$ cat config.mk
export PLATFORM = asap7
export DESIGN_NAME = viterbi_frame_sched
export DESIGN_NICKNAME = d
export VERILOG_FILES = /design/src/rtl/viterbi_frame_sched.sv
export SDC_FILE = /design/constraint.sdc
export NUM_CORES = 1
export LEC_CHECK = 0
export BUFFER_PORTS_ARGS = -buffer_cell BUFx3_ASAP7_75t_R
export CORE_MARGIN = 1
export CORE_UTILIZATION = 45
export CORNER = BC
export DETAILED_ROUTE_END_ITERATION = 8
export PLACE_DENSITY_LB_ADDON = 0.05
export SYNTH_ARGS = -nofsm -noshare
export SYNTH_HDL_FRONTEND = slang
export SYNTH_SLANG_ARGS = --single-unit
$ cat constraint.sdc
# times in ps, capacitances in fF
create_clock -name clk -period 430 [get_ports clk]
set_input_delay 21.5 -clock clk [delete_from_list [all_inputs] [get_ports clk]]
set_output_delay 21.5 -clock clk [all_outputs]
set_load 10 [all_outputs]
$ cat src/rtl/viterbi_frame_sched.sv
`default_nettype none
// ============================================================================
// Module   : viterbi_frame_sched
// Desc     : Frame-level sequencer for a Viterbi decoder core. Buffers one
//            frame of coded symbol pairs from an upstream valid/ready stream.
//            Replays the frame to the decoder as one gap-free burst, then
//            waits for the decoder result. The decoded word is returned on a
//            downstream valid/ready port. The decoder is held in reset
//            between frames, and a hung decoder is abandoned after a bounded
//            wait.
// Ports    : clk, reset           - clock, synchronous active-high reset
//            s_valid/s_ready/s_data
//                                 - upstream coded symbol stream (2 bits)
//            dec_reset/dec_valid_input/dec_data_in
//                                 - decoder control and data
//            dec_valid_output/dec_data_out
//                                 - decoder result
//            m_valid/m_ready/m_data
//                                 - downstream decoded frame
//            busy                 - high whenever not accepting symbols
//            timeout_err          - one-cycle pulse when a decode is abandoned
//            frame_cnt            - delivered frame count, wraps at 2^16
// Revision : 1.0 - initial release
// ============================================================================
module viterbi_frame_sched #(
    parameter int FRAME_SYMS = 64,
    parameter int OUT_BITS   = 62,
    parameter int TIMEOUT    = 1023,
    parameter int RST_CYCLES = 2
) (
    input  logic                clk,
    input  logic                reset,
    input  logic                s_valid,
    output logic                s_ready,
    input  logic [1:0]          s_data,
    output logic                dec_reset,
    output logic                dec_valid_input,
    output logic [1:0]          dec_data_in,
    input  logic                dec_valid_output,
    input  logic [OUT_BITS-1:0] dec_data_out,
    output logic                m_valid,
    input  logic                m_ready,
    output logic [OUT_BITS-1:0] m_data,
    output logic                busy,
    output logic                timeout_err,
    output logic [15:0]         frame_cnt
);

    localparam int C_PTR_W  = $clog2(FRAME_SYMS);
    localparam int C_WCNT_W = $clog2(TIMEOUT + 1);
    localparam int C_RCNT_W = (RST_CYCLES > 1) ? $clog2(RST_CYCLES) : 1;

    localparam logic [C_PTR_W-1:0]  C_LAST_PTR  = C_PTR_W'(FRAME_SYMS - 1);
    localparam logic [C_WCNT_W-1:0] C_WAIT_MAX  = C_WCNT_W'(TIMEOUT);
    localparam logic [C_RCNT_W-1:0] C_RST_LAST  = C_RCNT_W'(RST_CYCLES - 1);

    typedef enum logic [2:0] {
        S_DRST = 3'd0,
        S_FILL = 3'd1,
        S_FEED = 3'd2,
        S_WAIT = 3'd3,
        S_OUT  = 3'd4
    } state_t;

    // ------------------------------------------------------------------
    // State and registered outputs
    // ------------------------------------------------------------------
    state_t                r_state_q,     w_state_d;
    logic [C_RCNT_W-1:0]   r_rst_cnt_q,   w_rst_cnt_d;
    logic [C_PTR_W-1:0]    r_wptr_q,      w_wptr_d;
    logic [C_PTR_W-1:0]    r_rptr_q,      w_rptr_d;
    logic [C_WCNT_W-1:0]   r_wait_cnt_q,  w_wait_cnt_d;
    logic                  r_s_ready_q,   w_s_ready_d;
    logic                  r_dec_reset_q, w_dec_reset_d;
    logic                  r_dec_valid_q, w_dec_valid_d;
    logic [1:0]            r_dec_data_q,  w_dec_data_d;
    logic                  r_m_valid_q,   w_m_valid_d;
    logic [OUT_BITS-1:0]   r_m_data_q,    w_m_data_d;
    logic                  r_busy_q,      w_busy_d;
    logic                  r_timeout_q,   w_timeout_d;
    logic [15:0]           r_frame_cnt_q, w_frame_cnt_d;

    logic [1:0]            r_buf_q [FRAME_SYMS];
    logic                  w_wr_en;
    logic                  w_xfer;
    logic [C_WCNT_W-1:0]   w_wait_inc;

    // s_ready is only ever high in FILL, so this alone qualifies a write.
    assign w_xfer = s_valid & r_s_ready_q;

    always_comb begin
        w_state_d     = r_state_q;
        w_rst_cnt_d   = r_rst_cnt_q;
        w_wptr_d      = r_wptr_q;
        w_rptr_d      = r_rptr_q;
        w_wait_cnt_d  = r_wait_cnt_q;
        w_s_ready_d   = r_s_ready_q;
        w_dec_reset_d = r_dec_reset_q;
        w_dec_valid_d = r_dec_valid_q;
        w_dec_data_d  = r_dec_data_q;
        w_m_valid_d   = r_m_valid_q;
        w_m_data_d    = r_m_data_q;
        w_busy_d      = r_busy_q;
        w_timeout_d   = 1'b0;
        w_frame_cnt_d = r_frame_cnt_q;
        w_wr_en       = 1'b0;
        // Saturating so a very long wait can never alias back to zero.
        w_wait_inc    = (r_wait_cnt_q == C_WAIT_MAX) ? r_wait_cnt_q
                                                     : r_wait_cnt_q + C_WCNT_W'(1);

        case (r_state_q)
            S_DRST: begin
                if (r_rst_cnt_q == C_RST_LAST) begin
                    w_state_d     = S_FILL;
                    w_dec_reset_d = 1'b0;
                    w_s_ready_d   = 1'b1;
                    w_busy_d      = 1'b0;
                    w_wptr_d      = '0;
                end else begin
                    w_rst_cnt_d = r_rst_cnt_q + C_RCNT_W'(1);
                end
            end

            S_FILL: begin
                if (w_xfer) begin
                    w_wr_en  = 1'b1;
                    w_wptr_d = r_wptr_q + C_PTR_W'(1);
                    if (r_wptr_q == C_LAST_PTR) begin
                        // Start the burst straight away: entry 0 has been
                        // stored long before the final symbol arrives.
                        w_state_d     = S_FEED;
                        w_s_ready_d   = 1'b0;
                        w_busy_d      = 1'b1;
                        w_dec_valid_d = 1'b1;
                        w_dec_data_d  = r_buf_q[0];
                        w_rptr_d      = C_PTR_W'(1);
                    end
                end
            end

            S_FEED: begin
                // rptr is the next entry to present; it wraps to zero once
                // the final entry is on the bus (frame size is a power of 2).
                if (r_rptr_q == '0) begin
                    w_state_d     = S_WAIT;
                    w_dec_valid_d = 1'b0;
                    w_dec_data_d  = 2'b00;
                    w_wait_cnt_d  = '0;
                end else begin
                    w_dec_data_d = r_buf_q[r_rptr_q];
                    w_rptr_d     = r_rptr_q + C_PTR_W'(1);
                end
            end

            S_WAIT: begin
                // A result on the final allowed cycle still wins over abort.
                if (dec_valid_output) begin
                    w_state_d   = S_OUT;
                    w_m_valid_d = 1'b1;
                    w_m_data_d  = dec_data_out;
                end else if (w_wait_inc == C_WAIT_MAX) begin
                    w_state_d     = S_DRST;
                    w_timeout_d   = 1'b1;
                    w_dec_reset_d = 1'b1;
                    w_rst_cnt_d   = '0;
                end else begin
                    w_wait_cnt_d = w_wait_inc;
                end
            end

            S_OUT: begin
                if (m_ready) begin
                    w_state_d     = S_DRST;
                    w_m_valid_d   = 1'b0;
                    w_frame_cnt_d = r_frame_cnt_q + 16'd1;
                    w_dec_reset_d = 1'b1;
                    w_rst_cnt_d   = '0;
                end
            end

            default: begin
                w_state_d     = S_DRST;
                w_rst_cnt_d   = '0;
                w_dec_reset_d = 1'b1;
                w_s_ready_d   = 1'b0;
                w_busy_d      = 1'b1;
                w_dec_valid_d = 1'b0;
                w_dec_data_d  = 2'b00;
                w_m_valid_d   = 1'b0;
            end
        endcase
    end

    always_ff @(posedge clk) begin
        if (reset) begin
            r_state_q     <= S_DRST;
            r_rst_cnt_q   <= '0;
            r_wptr_q      <= '0;
            r_rptr_q      <= '0;
            r_wait_cnt_q  <= '0;
            r_s_ready_q   <= 1'b0;
            r_dec_reset_q <= 1'b1;
            r_dec_valid_q <= 1'b0;
            r_dec_data_q  <= 2'b00;
            r_m_valid_q   <= 1'b0;
            r_m_data_q    <= '0;
            r_busy_q      <= 1'b1;
            r_timeout_q   <= 1'b0;
            r_frame_cnt_q <= 16'd0;
        end else begin
            r_state_q     <= w_state_d;
            r_rst_cnt_q   <= w_rst_cnt_d;
            r_wptr_q      <= w_wptr_d;
            r_rptr_q      <= w_rptr_d;
            r_wait_cnt_q  <= w_wait_cnt_d;
            r_s_ready_q   <= w_s_ready_d;
            r_dec_reset_q <= w_dec_reset_d;
            r_dec_valid_q <= w_dec_valid_d;
            r_dec_data_q  <= w_dec_data_d;
            r_m_valid_q   <= w_m_valid_d;
            r_m_data_q    <= w_m_data_d;
            r_busy_q      <= w_busy_d;
            r_timeout_q   <= w_timeout_d;
            r_frame_cnt_q <= w_frame_cnt_d;
        end
    end

    // Frame storage carries no reset; stale contents are always overwritten
    // by a complete fill before they are replayed.
    always_ff @(posedge clk) begin
        if (w_wr_en) begin
            r_buf_q[r_wptr_q] <= s_data;
        end
    end

    assign s_ready         = r_s_ready_q;
    assign dec_reset       = r_dec_reset_q;
    assign dec_valid_input = r_dec_valid_q;
    assign dec_data_in     = r_dec_data_q;
    assign m_valid         = r_m_valid_q;
    assign m_data          = r_m_data_q;
    assign busy            = r_busy_q;
    assign timeout_err     = r_timeout_q;
    assign frame_cnt       = r_frame_cnt_q;

endmodule
`default_nettype wire

==> results of run 1 <==
==> per-layer routing <==
metal  GRT usage  part of all wire  vias up
M3         0.212              0.48      580
M2         0.240              0.41     7038
M5        0.0208             0.030        0
M4        0.0248             0.077      159
M1             -                 -     5250
M7             0                 0        -
M6             0                 0        0
==> registers in the layout, summed over array words and instances (netlist names), 2 cells and up, named ones only <==
name and cells:
r_wait_cnt_q 10, r_rptr_q 6, frame_cnt 16, r_buf_q 128, r_state_q 3, dec_data_in 2, r_wptr_q 6, m_data 62
==> worst register-to-register path, stage delays in order, from the launching register on <==
cell      delay [ps]
DFFHQNx1          70
INVx1             31
AND2x2            29
AND3x1            31
AND4x1            69
NAND2x1           33
NAND2x1           14
OA21x2            17
==> area by class of cell <==
type	count	share of cell area
clock inverter	1	0.000351
tap	142	0.0199
timing repair buffer	419	0.159
multi-input combinational	861	0.400
clock buffer	54	0.0413
sequential	246	0.345
inverter	160	0.0338
==> logic make-up after synthesis <==
logic type,count (synthesis),share of synthesized area
buffers and inverters,250,0.0814
flip-flops,246,0.425
XOR/XNOR,7,0.00666
AO/OA/AOI/OAI,345,0.217
AND/OR/NAND/NOR,509,0.269
==> per-stage QoR <==
step	worst slack (ps)	total power (uW)	cells
6_report	126	2440	1883
5_1_grt	117	2500	1883
4_1_cts	130	2450	1883
3_5_place_dp	128	1570	1569
3_3_place_gp	131	1570	1569
2_1_floorplan	162	1470	1357
==> cell usage in the layout, fill, tap and decap left out, types with 15 or more instances in the layout <==
cell type  instances
AOI21x1           15
OA21x2            56
INVx1            158
NAND2x1          159
BUFx2            269
DFFHQNx1         245
OA211x2          100
BUFx3            157
OR3x1             21
AO21x1           133
AND3x1            68
BUFx8             28
OR4x1             24
OR2x2             74
AND2x2            52
NOR2x1            89
==> worst max-delay path by stage <==
stage / start / to / depth (start not counted)
finish: r_state_q[0] / r_buf_q[10][1] / 7
global placement: r_state_q[0] / frame_cnt[15] / 7
detailed placement: r_state_q[0] / frame_cnt[15] / 7
global route: r_state_q[0] / r_buf_q[10][1] / 7
CTS: r_state_q[0] / frame_cnt[15] / 7
floorplan: r_state_q[1] / frame_cnt[15] / 9
==> power groups by stage <==
stage	Sequential (uW)	Clock, uW	Combinational [uW]
2_1_floorplan	991	0	483
3_3_place_gp	1000	0	567
3_5_place_dp	1000	0	565
4_1_cts	976	844	626
5_1_grt	978	873	651
6_report	976	832	628
==> key figures, run 1 <==
Floorplan
  • Io pins: 155
  • Initial core utilization: 0.455
  • Std-Cell Rows: 71
  • Total core area: 371 sq um
  • Die area: 456 sq um
  • Die width: 21.4 um
  • Die H: 21.4 um

Detailed routing
  • Detail Route Antenna Nets: 0
  • Drt total wl: 3950 um
  • Via count: 13.0k
  • TritonRoute pass-1 iters: 4
  • Vias per cell: 6.92
  • DRC: 0
  • DR WL M4: 304 um
  • WL/cell: 2.10 um
  • Starting DRC count in detailed routing: 284
  • M3 WL: 1910 um
  • M2 wire length: 1610 um

Power
  • PwrDens: 11700 nW/um^2
  • Pleak: 0.144 uW
  • Internal power: 1750 uW
  • Seq pwr share: 0.401
  • Power share of the combinational group: 0.258
  • Clock group share of total power: 0.342
  • Maximum vdd drop: 0.00295 V
  • Sw frac: 0.283
  • Sw Pwr: 690 uW

Min path
  • Hold_sp: s_data[0]
  • Cell count of the worst hold path: 2
  • Worst Hold Endpoint: r_buf_q[48][0]
  • Hold Crit Class: in -> reg

Timing
  • Worst-Margin Slew: 150 ps
  • RSZ-0062 raised after global routing: false
  • Final setup TNS: 0 ps
  • Final setup fails: 0
  • Pins over their slew limit: 0
  • Final min period: 304 ps
  • Final hold slack: 2.99 ps
  • Final Hold Fails: 0
  • Setup Skew: 6.18 ps
  • Fmax: 3290 MHz
  • Slew HR: 0.530
  • Fin crit share: 0.708

Cells and area
  • Total area of multi-input combinational cells: 83.2 sq um
  • Reg area: 71.7 sq um
  • ANT cells: 0
  • Post-layout util: 0.561
  • Final instance area: 208 sq um
  • # fillers: 1925
  • Layout cell share with drive strength beyond 1: 0.447
  • Fin nets: 1787
  • Area grow syn2layout: 23.2%

Setup path
  • CP startpoint kind: register
  • Reg2Reg Setup Slack: 126 ps
  • Worst EP arrival: 370 ps
  • Critical path, cell by cell: INVx1, AND2x2, AND3x1, AND4x1, NAND2x1, NAND2x1, OA21x2
  • Critical Path RT: 496 ps
  • CP dominant cell by count: NAND2x1
  • Critical Path End Type: register
  • Crit-path leading delay family: simple AND/OR/NAND/NOR gates
  • Reg2reg start: r_state_q[0]
  • Critical path type: reg -> reg
  • CP Max Fanout: 15
  • Worst-path cell with the longest stage delay: DFFHQNx1
  • Crit-path max cell delay: 70 ps
  • FF-to-FF End: r_buf_q[10][1]
  • Reg2reg path depth: 7
  • Buf+Inv Stages, Crit Path: 1

Placed design
  • Post-DP HPWL: 2400 um
  • Gp weighted congestion: 0.570
  • Post-Place Cell Area: 180 sq um
  • Buffers on Ports: 154

Clocking
  • Post-CTS Resized: 0
  • Root Driver: BUFx4
  • Reg clk slew, reported paths: 13 ps
  • Cts hold-fix bufs: 259
  • Setup bufs post-CTS: 0
  • CTS tree: built
  • Cts bufs inserted: 30
  • Clock sinks: 246
  • Number of H-tree levels: 1
  • Clock Latency Late Sink: 77 ps
  • CTS max path bufs: 3

Yosys
  • Post-synth top area cell: DFFHQNx1
  • Avg Cell Area, Syn: 0.124 sq um
  • Most frequent cell after synthesis: DFFHQNx1
  • Mapped Area: 169 sq um
  • Mapped Cells: 1357
  • Share of the synthesized area in the top cell type: 0.425
  • Top cells by count, synth: DFFHQNx1, INVx1, NAND2x1, AO21x1, OA211x2
  • Post-synthesis sequential area ratio: 0.425
  • Main area contributors after synthesis: DFFHQNx1, NAND2x1, OA211x2
  • Ys flop type: DFFHQNx1
  • Ys Warns: 1
  • Ys async rst share: 0
  • Syn nets: 1426
  • Netlist cell types: 35
  • Yosys reg bits: 246

GRT
  • Vias in the first global route: 12.2k
  • GRT Total Usage: 0.103
  • Global-route wire length before repair: 6100 um
  • Grt ovf: 0
  • Largest net degree at the start of global routing: 78

Outcome
  • Status: completed

Run
  • Max-cap violations: 0
Power figures use the tool's default switching activity.
==> inputs of run 2 (changes only) <==
--- a/config.mk
+++ b/config.mk
@@ -5,6 +5,7 @@
 export SDC_FILE = /design/constraint.sdc
 export NUM_CORES = 1
 export LEC_CHECK = 0
+export ABC_AREA = 1
 export BUFFER_PORTS_ARGS = -buffer_cell BUFx3_ASAP7_75t_R
 export CORE_MARGIN = 1
 export CORE_UTILIZATION = 45
==> constraint.sdc (replaced) <==
# times in ps, capacitances in fF
create_clock -name clk -period 260 [get_ports clk]
set_input_delay 13 -clock clk [delete_from_list [all_inputs] [get_ports clk]]
set_output_delay 13 -clock clk [all_outputs]
set_load 10 [all_outputs]
==> run 2 against run 1 <==
Wire length rose by 6.0%. Via count rose by 5.9%. Design area rose by 7.0%. Worst hold slack improved by 4.2 ps. Final cell count rose by 9.7%. Die area rose by 3.5%. Critical endpoint is now r_wait_cnt_q[9]. Largest cell class unchanged.
==> key figures, run 2 <==
Timing
  • Final Hold Fails: 0
  • Final setup TNS: 0 ps
  • Final min period: 248 ps
  • RSZ-0062 raised after global routing: false
  • Final setup fails: 0
  • Slew HR: 0.618
  • Fmax: 4030 MHz
  • Fin crit share: 0.954
  • Setup Skew: 7.45 ps
  • Pins over their slew limit: 0
  • Worst-Margin Slew: 122 ps

Clocking
  • Clock sinks: 246
  • Cts bufs inserted: 30
  • Clock Latency Late Sink: 77 ps
  • Root Driver: BUFx4
  • CTS tree: built
  • CTS max path bufs: 3
  • Reg clk slew, reported paths: 12 ps
  • Number of H-tree levels: 1
  • Post-CTS Resized: 0

Min path
  • Worst Hold Endpoint: r_buf_q[37][1]
  • Hold Crit Class: in -> reg
  • Hold_sp: s_data[1]
  • Cell count of the worst hold path: 6

Yosys
  • Mapped Area: 175 sq um
  • Top cells by count, synth: DFFHQNx1, AO21x1, OA21x2, INVx1, NAND2x1
  • Main area contributors after synthesis: DFFHQNx1, OA21x2, AO21x1
  • Ys flop type: DFFHQNx1
  • Ys async rst share: 0
  • Yosys reg bits: 246
  • Ys Warns: 1
  • Post-synthesis sequential area ratio: 0.410
  • Netlist cell types: 31
  • Syn nets: 1498
  • Avg Cell Area, Syn: 0.123 sq um
  • Most frequent cell after synthesis: DFFHQNx1
  • Share of the synthesized area in the top cell type: 0.410
  • Post-synth top area cell: DFFHQNx1
  • Mapped Cells: 1429

Setup path
  • CP startpoint kind: register
  • Worst EP arrival: 319 ps
  • Reg2reg start: r_wait_cnt_q[4]
  • FF-to-FF End: r_wait_cnt_q[9]
  • Critical Path End Type: register
  • Critical path type: reg -> reg
  • Launch point of the worst path: r_wait_cnt_q[4]
  • Reg2reg path depth: 13
  • Critical Path RT: 331 ps
  • Reg2Reg Setup Slack: 12 ps
  • CP Max Fanout: 18

Detailed routing
  • Starting DRC count in detailed routing: 218
  • Vias per cell: 6.68
  • Detail Route Antenna Nets: 0
  • WL/cell: 2.03 um
  • Drt total wl: 4190 um
  • DRC: 0
  • Via count: 13.8k
  • TritonRoute pass-1 iters: 4

GRT
  • Global-route wire length before repair: 6590 um
  • GRT Total Usage: 0.105
  • Largest net degree at the start of global routing: 65
  • Grt ovf: 0
  • Vias in the first global route: 13.1k

Floorplan
  • Std-Cell Rows: 72
  • Die width: 21.7 um
  • Initial core utilization: 0.458
  • Die area: 472 sq um
  • Io pins: 155
  • Total core area: 382 sq um
  • Die H: 21.7 um

Placed design
  • Post-DP HPWL: 2560 um
  • Buffers on Ports: 154
  • Gp weighted congestion: 0.555

Cells and area
  • Largest reg by FF count: r_buf_q
  • Largest register FFs: 128
  • Post-layout util: 0.582
  • # fillers: 1937
  • Layout cell share with drive strength beyond 1: 0.456
  • Fin nets: 1966
  • ANT cells: 0
  • Commonest non-fill, non-tap cells in the layout: BUFx2, DFFHQNx1, AO21x1, OA21x2, BUFx3
  • Area grow syn2layout: 26.9%
  • Most common cell after layout, fill and taps aside: BUFx2

Power
  • Overall power: 4660 uW
  • Maximum vdd drop: 0.00648 V
  • Pleak: 0.156 uW
  • PwrDens: 21000 nW/um^2

Outcome
  • Status: completed

Run
  • Max-cap violations: 0
## run 2: cell count changes after synthesis, sizes merged, moves of 42 or more
cell   before  now
NOR2       89  131
OA21       56  187
OA211     100    7
AO21      133  200
OR2        74    1
OAI21       9   59
## run 2: layout make-up
class | instances | area (sq um) | share of cell area
multi-input cells | 921 | 89.1 | 0.401
flip-flops and latches | 246 | 71.8 | 0.323
repair buffers | 520 | 41.1 | 0.185
clock buffers | 54 | 7.92 | 0.0356
inverters | 178 | 7.83 | 0.0352
well taps | 144 | 4.20 | 0.0189
clock inverters | 2 | 0.394 | 0.00177
## run 2: timing repair
action / in CTS / in global routing
hold buffers: 335 / 0
setup buffers: 0 / 1
endpoints found under the setup margin: 0 / 3
hold endpoints to repair: 153 / 0
## run 2: how the worst max path moves through the flow
stage                     slack, ps               to  depth (start not counted)
after floorplan                   1  r_wait_cnt_q[1]                         12
after global placement            6  r_wait_cnt_q[7]                         13
after detailed placement          4  r_wait_cnt_q[9]                         13
after CTS                         7  r_wait_cnt_q[9]                         13
after global routing              2  r_wait_cnt_q[9]                         13
final                            12  r_wait_cnt_q[9]                         13
## run 2: cells by family (layout without fill, tap and decap cells)
kind of cell	Yosys count	after routing	synth area share
simple gates	422	422	0.221
flops	246	246	0.410
buf+inv	262	754	0.0817
xor+xnor	6	6	0.00549
compound gates	493	493	0.283
## run 2: layer usage
layer  track usage  wire, um  vias to the layer above
M4          0.0354       349                      129
M2           0.229      1620                     7451
M5          0.0228       137                        2
M7               0         0                        -
M6               0         0                        0
M1               -         -                     5590
M3           0.223      2080                      623
## run 2: report_power, final
| group | internal [uW] | total [uW] | switching (uW) | leakage [uW] |
|---|---|---|---|---|
| clock | 754 | 1290 | 541 | 0.00676 |
| sequential | 1620 | 1700 | 77.4 | 0.0363 |
| combinational | 732 | 1670 | 942 | 0.113 |
## run 2: critical path, stage by stage (launching register included)
cell and delay (ps):
DFFHQNx1 45, NOR2x1 19, NAND2x1 21, NOR2x2 16, NAND2x2 20, NAND2x2 9
AND2x2 18, NAND2x2 10, OAI21x1 14, AOI21x1 14, BUFx6f 21, INVx2 11
NOR2x1 12, NOR2x2 9
## run 2: through the flow
| stage | std cells | cell area, sq um | worst slack, ps | hold WS (ps) |
|---|---|---|---|---|
| floorplan | 1429 | 175 | 1.18 | 17.8 |
| global placement | 1673 | 189 | 5.61 | 29.2 |
| detailed placement | 1673 | 189 | 4.00 | 29.2 |
| CTS | 2064 | 222 | 7.49 | 1.01 |
| global route | 2065 | 222 | 1.92 | 1.95 |
| finish | 2065 | 222 | 11.8 | 7.14 |
==> inputs of run 3 (changes only) <==
--- a/config.mk
+++ b/config.mk
@@ -7,11 +7,12 @@
 export LEC_CHECK = 0
 export ABC_AREA = 1
 export BUFFER_PORTS_ARGS = -buffer_cell BUFx3_ASAP7_75t_R
+export CORE_ASPECT_RATIO = 1.25
 export CORE_MARGIN = 1
 export CORE_UTILIZATION = 45
 export CORNER = BC
 export DETAILED_ROUTE_END_ITERATION = 8
-export PLACE_DENSITY_LB_ADDON = 0.05
+export PLACE_DENSITY = 0.74
 export SYNTH_ARGS = -nofsm -noshare
 export SYNTH_HDL_FRONTEND = slang
 export SYNTH_SLANG_ARGS = --single-unit
==> run 3 against run 2 <==
Critical path type unchanged. Sequential share of layout area is 1.1 points higher. Largest power group unchanged. Combinational power hardly changed. First-iteration DRC count rose by 11%. Sequential power hardly changed. Register-to-register slack worse by 3 ps. Clock power shrank 16%. Via count shrank 1.3%.
==> key figures, run 3 (synthesis gave the netlist of run 2 again) <==
Outcome
  • Status: completed

Floorplan
  • Die H: 24.1 um
  • Total core area: 385 sq um
  • Die width: 19.6 um
  • Std-Cell Rows: 81
  • Die area: 473 sq um
  • Io pins: 155
  • Initial core utilization: 0.455

Placed design
  • Buffers on Ports: 154
  • Pre-CTS setup slack: 5.01 ps
  • Post-DP HPWL: 2500 um
  • Gp weighted congestion: 0.584
  • Post-Place Cell Area: 190 sq um

Cells and area
  • Most common cell after layout, fill and taps aside: BUFx2
  • Fin nets: 1882
  • Layout cell share with drive strength beyond 1: 0.426
  • Largest register FFs: 128
  • Final instance area: 215 sq um
  • ANT cells: 0
  • Largest reg by FF count: r_buf_q
  • Area grow syn2layout: 22.9%
  • Commonest non-fill, non-tap cells in the layout: BUFx2, DFFHQNx1, AO21x1, OA21x2, BUFx3

Setup path
  • Reg2Reg Setup Slack: 8 ps
  • Critical path type: reg -> reg
  • CP Max Fanout: 18
  • Critical path, cell by cell: NOR2x2, NAND2x2, BUFx3, NAND2x1, NAND2x2, AND2x2, NAND2x2, OAI21x1, AOI21x1, BUFx6f, INVx2, NOR2x1, NOR2x2
  • Worst-path cell with the longest stage delay: DFFHQNx1
  • Worst EP arrival: 305 ps
  • FF-to-FF End: r_wait_cnt_q[9]
  • Critical Path End Type: register
  • CP startpoint kind: register
  • Reg2reg start: r_wait_cnt_q[1]
  • CP dominant cell by count: NAND2x2
  • Critical Path RT: 313 ps
  • Crit-path max cell delay: 48 ps
  • Reg2reg path depth: 13

Detailed routing
  • WL/cell: 2.09 um
  • TritonRoute pass-1 iters: 4
  • DRC: 0
  • Via count: 13.6k
  • Starting DRC count in detailed routing: 241
  • Vias per cell: 6.87
  • Drt total wl: 4150 um
  • Detail Route Antenna Nets: 0

Power
  • Sw Pwr: 1530 uW
  • Maximum vdd drop: 0.00792 V
  • PwrDens: 20700 nW/um^2
  • Clock group share of total power: 0.243
  • Seq pwr share: 0.382
  • Sw frac: 0.345
  • Pleak: 0.152 uW
  • Overall power: 4450 uW
  • Internal power: 2920 uW
  • Power share of the combinational group: 0.375

Clocking
  • CTS max path bufs: 3
  • CTS tree: built
  • Number of H-tree levels: 1
  • Root Driver: BUFx8
  • Clock Latency Late Sink: 67 ps
  • Reg clk slew, reported paths: 14 ps
  • Clock sinks: 246
  • Cts bufs inserted: 14

Timing
  • Setup WS post-layout: 8.38 ps
  • Final min period: 252 ps
  • Worst-Margin Slew: 128 ps
  • Pins over their slew limit: 0
  • Final setup fails: 0
  • Final setup TNS: 0 ps
  • Fin crit share: 0.968
  • RSZ-0062 raised after global routing: false
  • Slew HR: 0.599
  • Final Hold Fails: 0
  • Fmax: 3970 MHz
  • Setup Skew: 8.36 ps

GRT
  • GR M4 Demand/Resource: 0.0464
  • Global-route wire length before repair: 6560 um
  • M3 Track Usage GR: 0.221
  • M2 Usage GRT: 0.226
  • GRT Total Usage: 0.105
  • Largest net degree at the start of global routing: 65
  • Vias in the first global route: 13.1k
  • GRT busiest layer: M2
  • Grt ovf: 0

Run
  • Max-cap violations: 0

Min path
  • Hold_sp: m_ready
  • Hold Crit Class: in -> reg
  • Cell count of the worst hold path: 5
  • Worst Hold Endpoint: r_state_q[2]
## run 3: power groups by stage
stage | sequential (uW) | combinational [uW] | clock [uW]
after floorplan | 1730 | 1330 | 0
after global placement | 1750 | 1530 | 0
after detailed placement | 1750 | 1540 | 0
after CTS | 1700 | 1640 | 1090
after global routing | 1710 | 1730 | 1120
final | 1700 | 1670 | 1080
## run 3: metal layers
| layer | share of wire | up-vias | wire, um |
|---|---|---|---|
| M1 | - | 5406 | - |
| M2 | 0.36 | 7305 | 1480 |
| M3 | 0.50 | 840 | 2060 |
| M4 | 0.13 | 66 | 541 |
| M5 | 0.017 | 0 | 69 |
| M6 | 0 | 0 | 0 |
| M7 | 0 | - | 0 |
## run 3: how the worst max path moves through the flow
| stage | slack [ps] | depth (start not counted) | to | startpoint |
|---|---|---|---|---|
| 2_1_floorplan | 1 | 12 | r_wait_cnt_q[1] | r_wait_cnt_q[0] |
| 3_3_place_gp | 9 | 13 | r_wait_cnt_q[8] | r_wait_cnt_q[4] |
| 3_5_place_dp | 5 | 13 | r_wait_cnt_q[9] | r_wait_cnt_q[5] |
| 4_1_cts | 8 | 13 | r_wait_cnt_q[9] | r_wait_cnt_q[5] |
| 5_1_grt | 0.1 | 13 | r_wait_cnt_q[9] | r_wait_cnt_q[1] |
| 6_report | 8 | 13 | r_wait_cnt_q[9] | r_wait_cnt_q[1] |
## run 3: per-stage QoR
step | hold WS (ps) | cells | utilization
floorplan | 17.8 | 1429 | -
global placement | 29.1 | 1693 | 0.494
global route | 1.71 | 1983 | 0.559
finish | 3.23 | 1983 | 0.559
detailed placement | 29.2 | 1693 | 0.494
CTS | 0.355 | 1979 | 0.558
## run 3: area by class of cell
type	instances	area, sq um
fillers	1690	170
multi-input cells	921	89.1
flip-flops and latches	246	71.8
repair buffers	452	36.2
inverters	178	7.83
clock buffers	22	5.42
well taps	162	4.72
clock inverters	2	0.146
## run 3: what timing repair did
action	4_1_cts	5_1_grt
hold buffers	262	0
setup buffers	0	4
hold endpoints to repair	118	0
setup endpoints to repair	0	3
resized for setup	0	0
## run 3: worst max-delay path: cells and delay by family, from the launching register on
family	cells	cell delay, ps
buffers and inverters	3	55
flip-flops	1	48
AO/OA/AOI/OAI	2	29
AND/OR/NAND/NOR	8	101
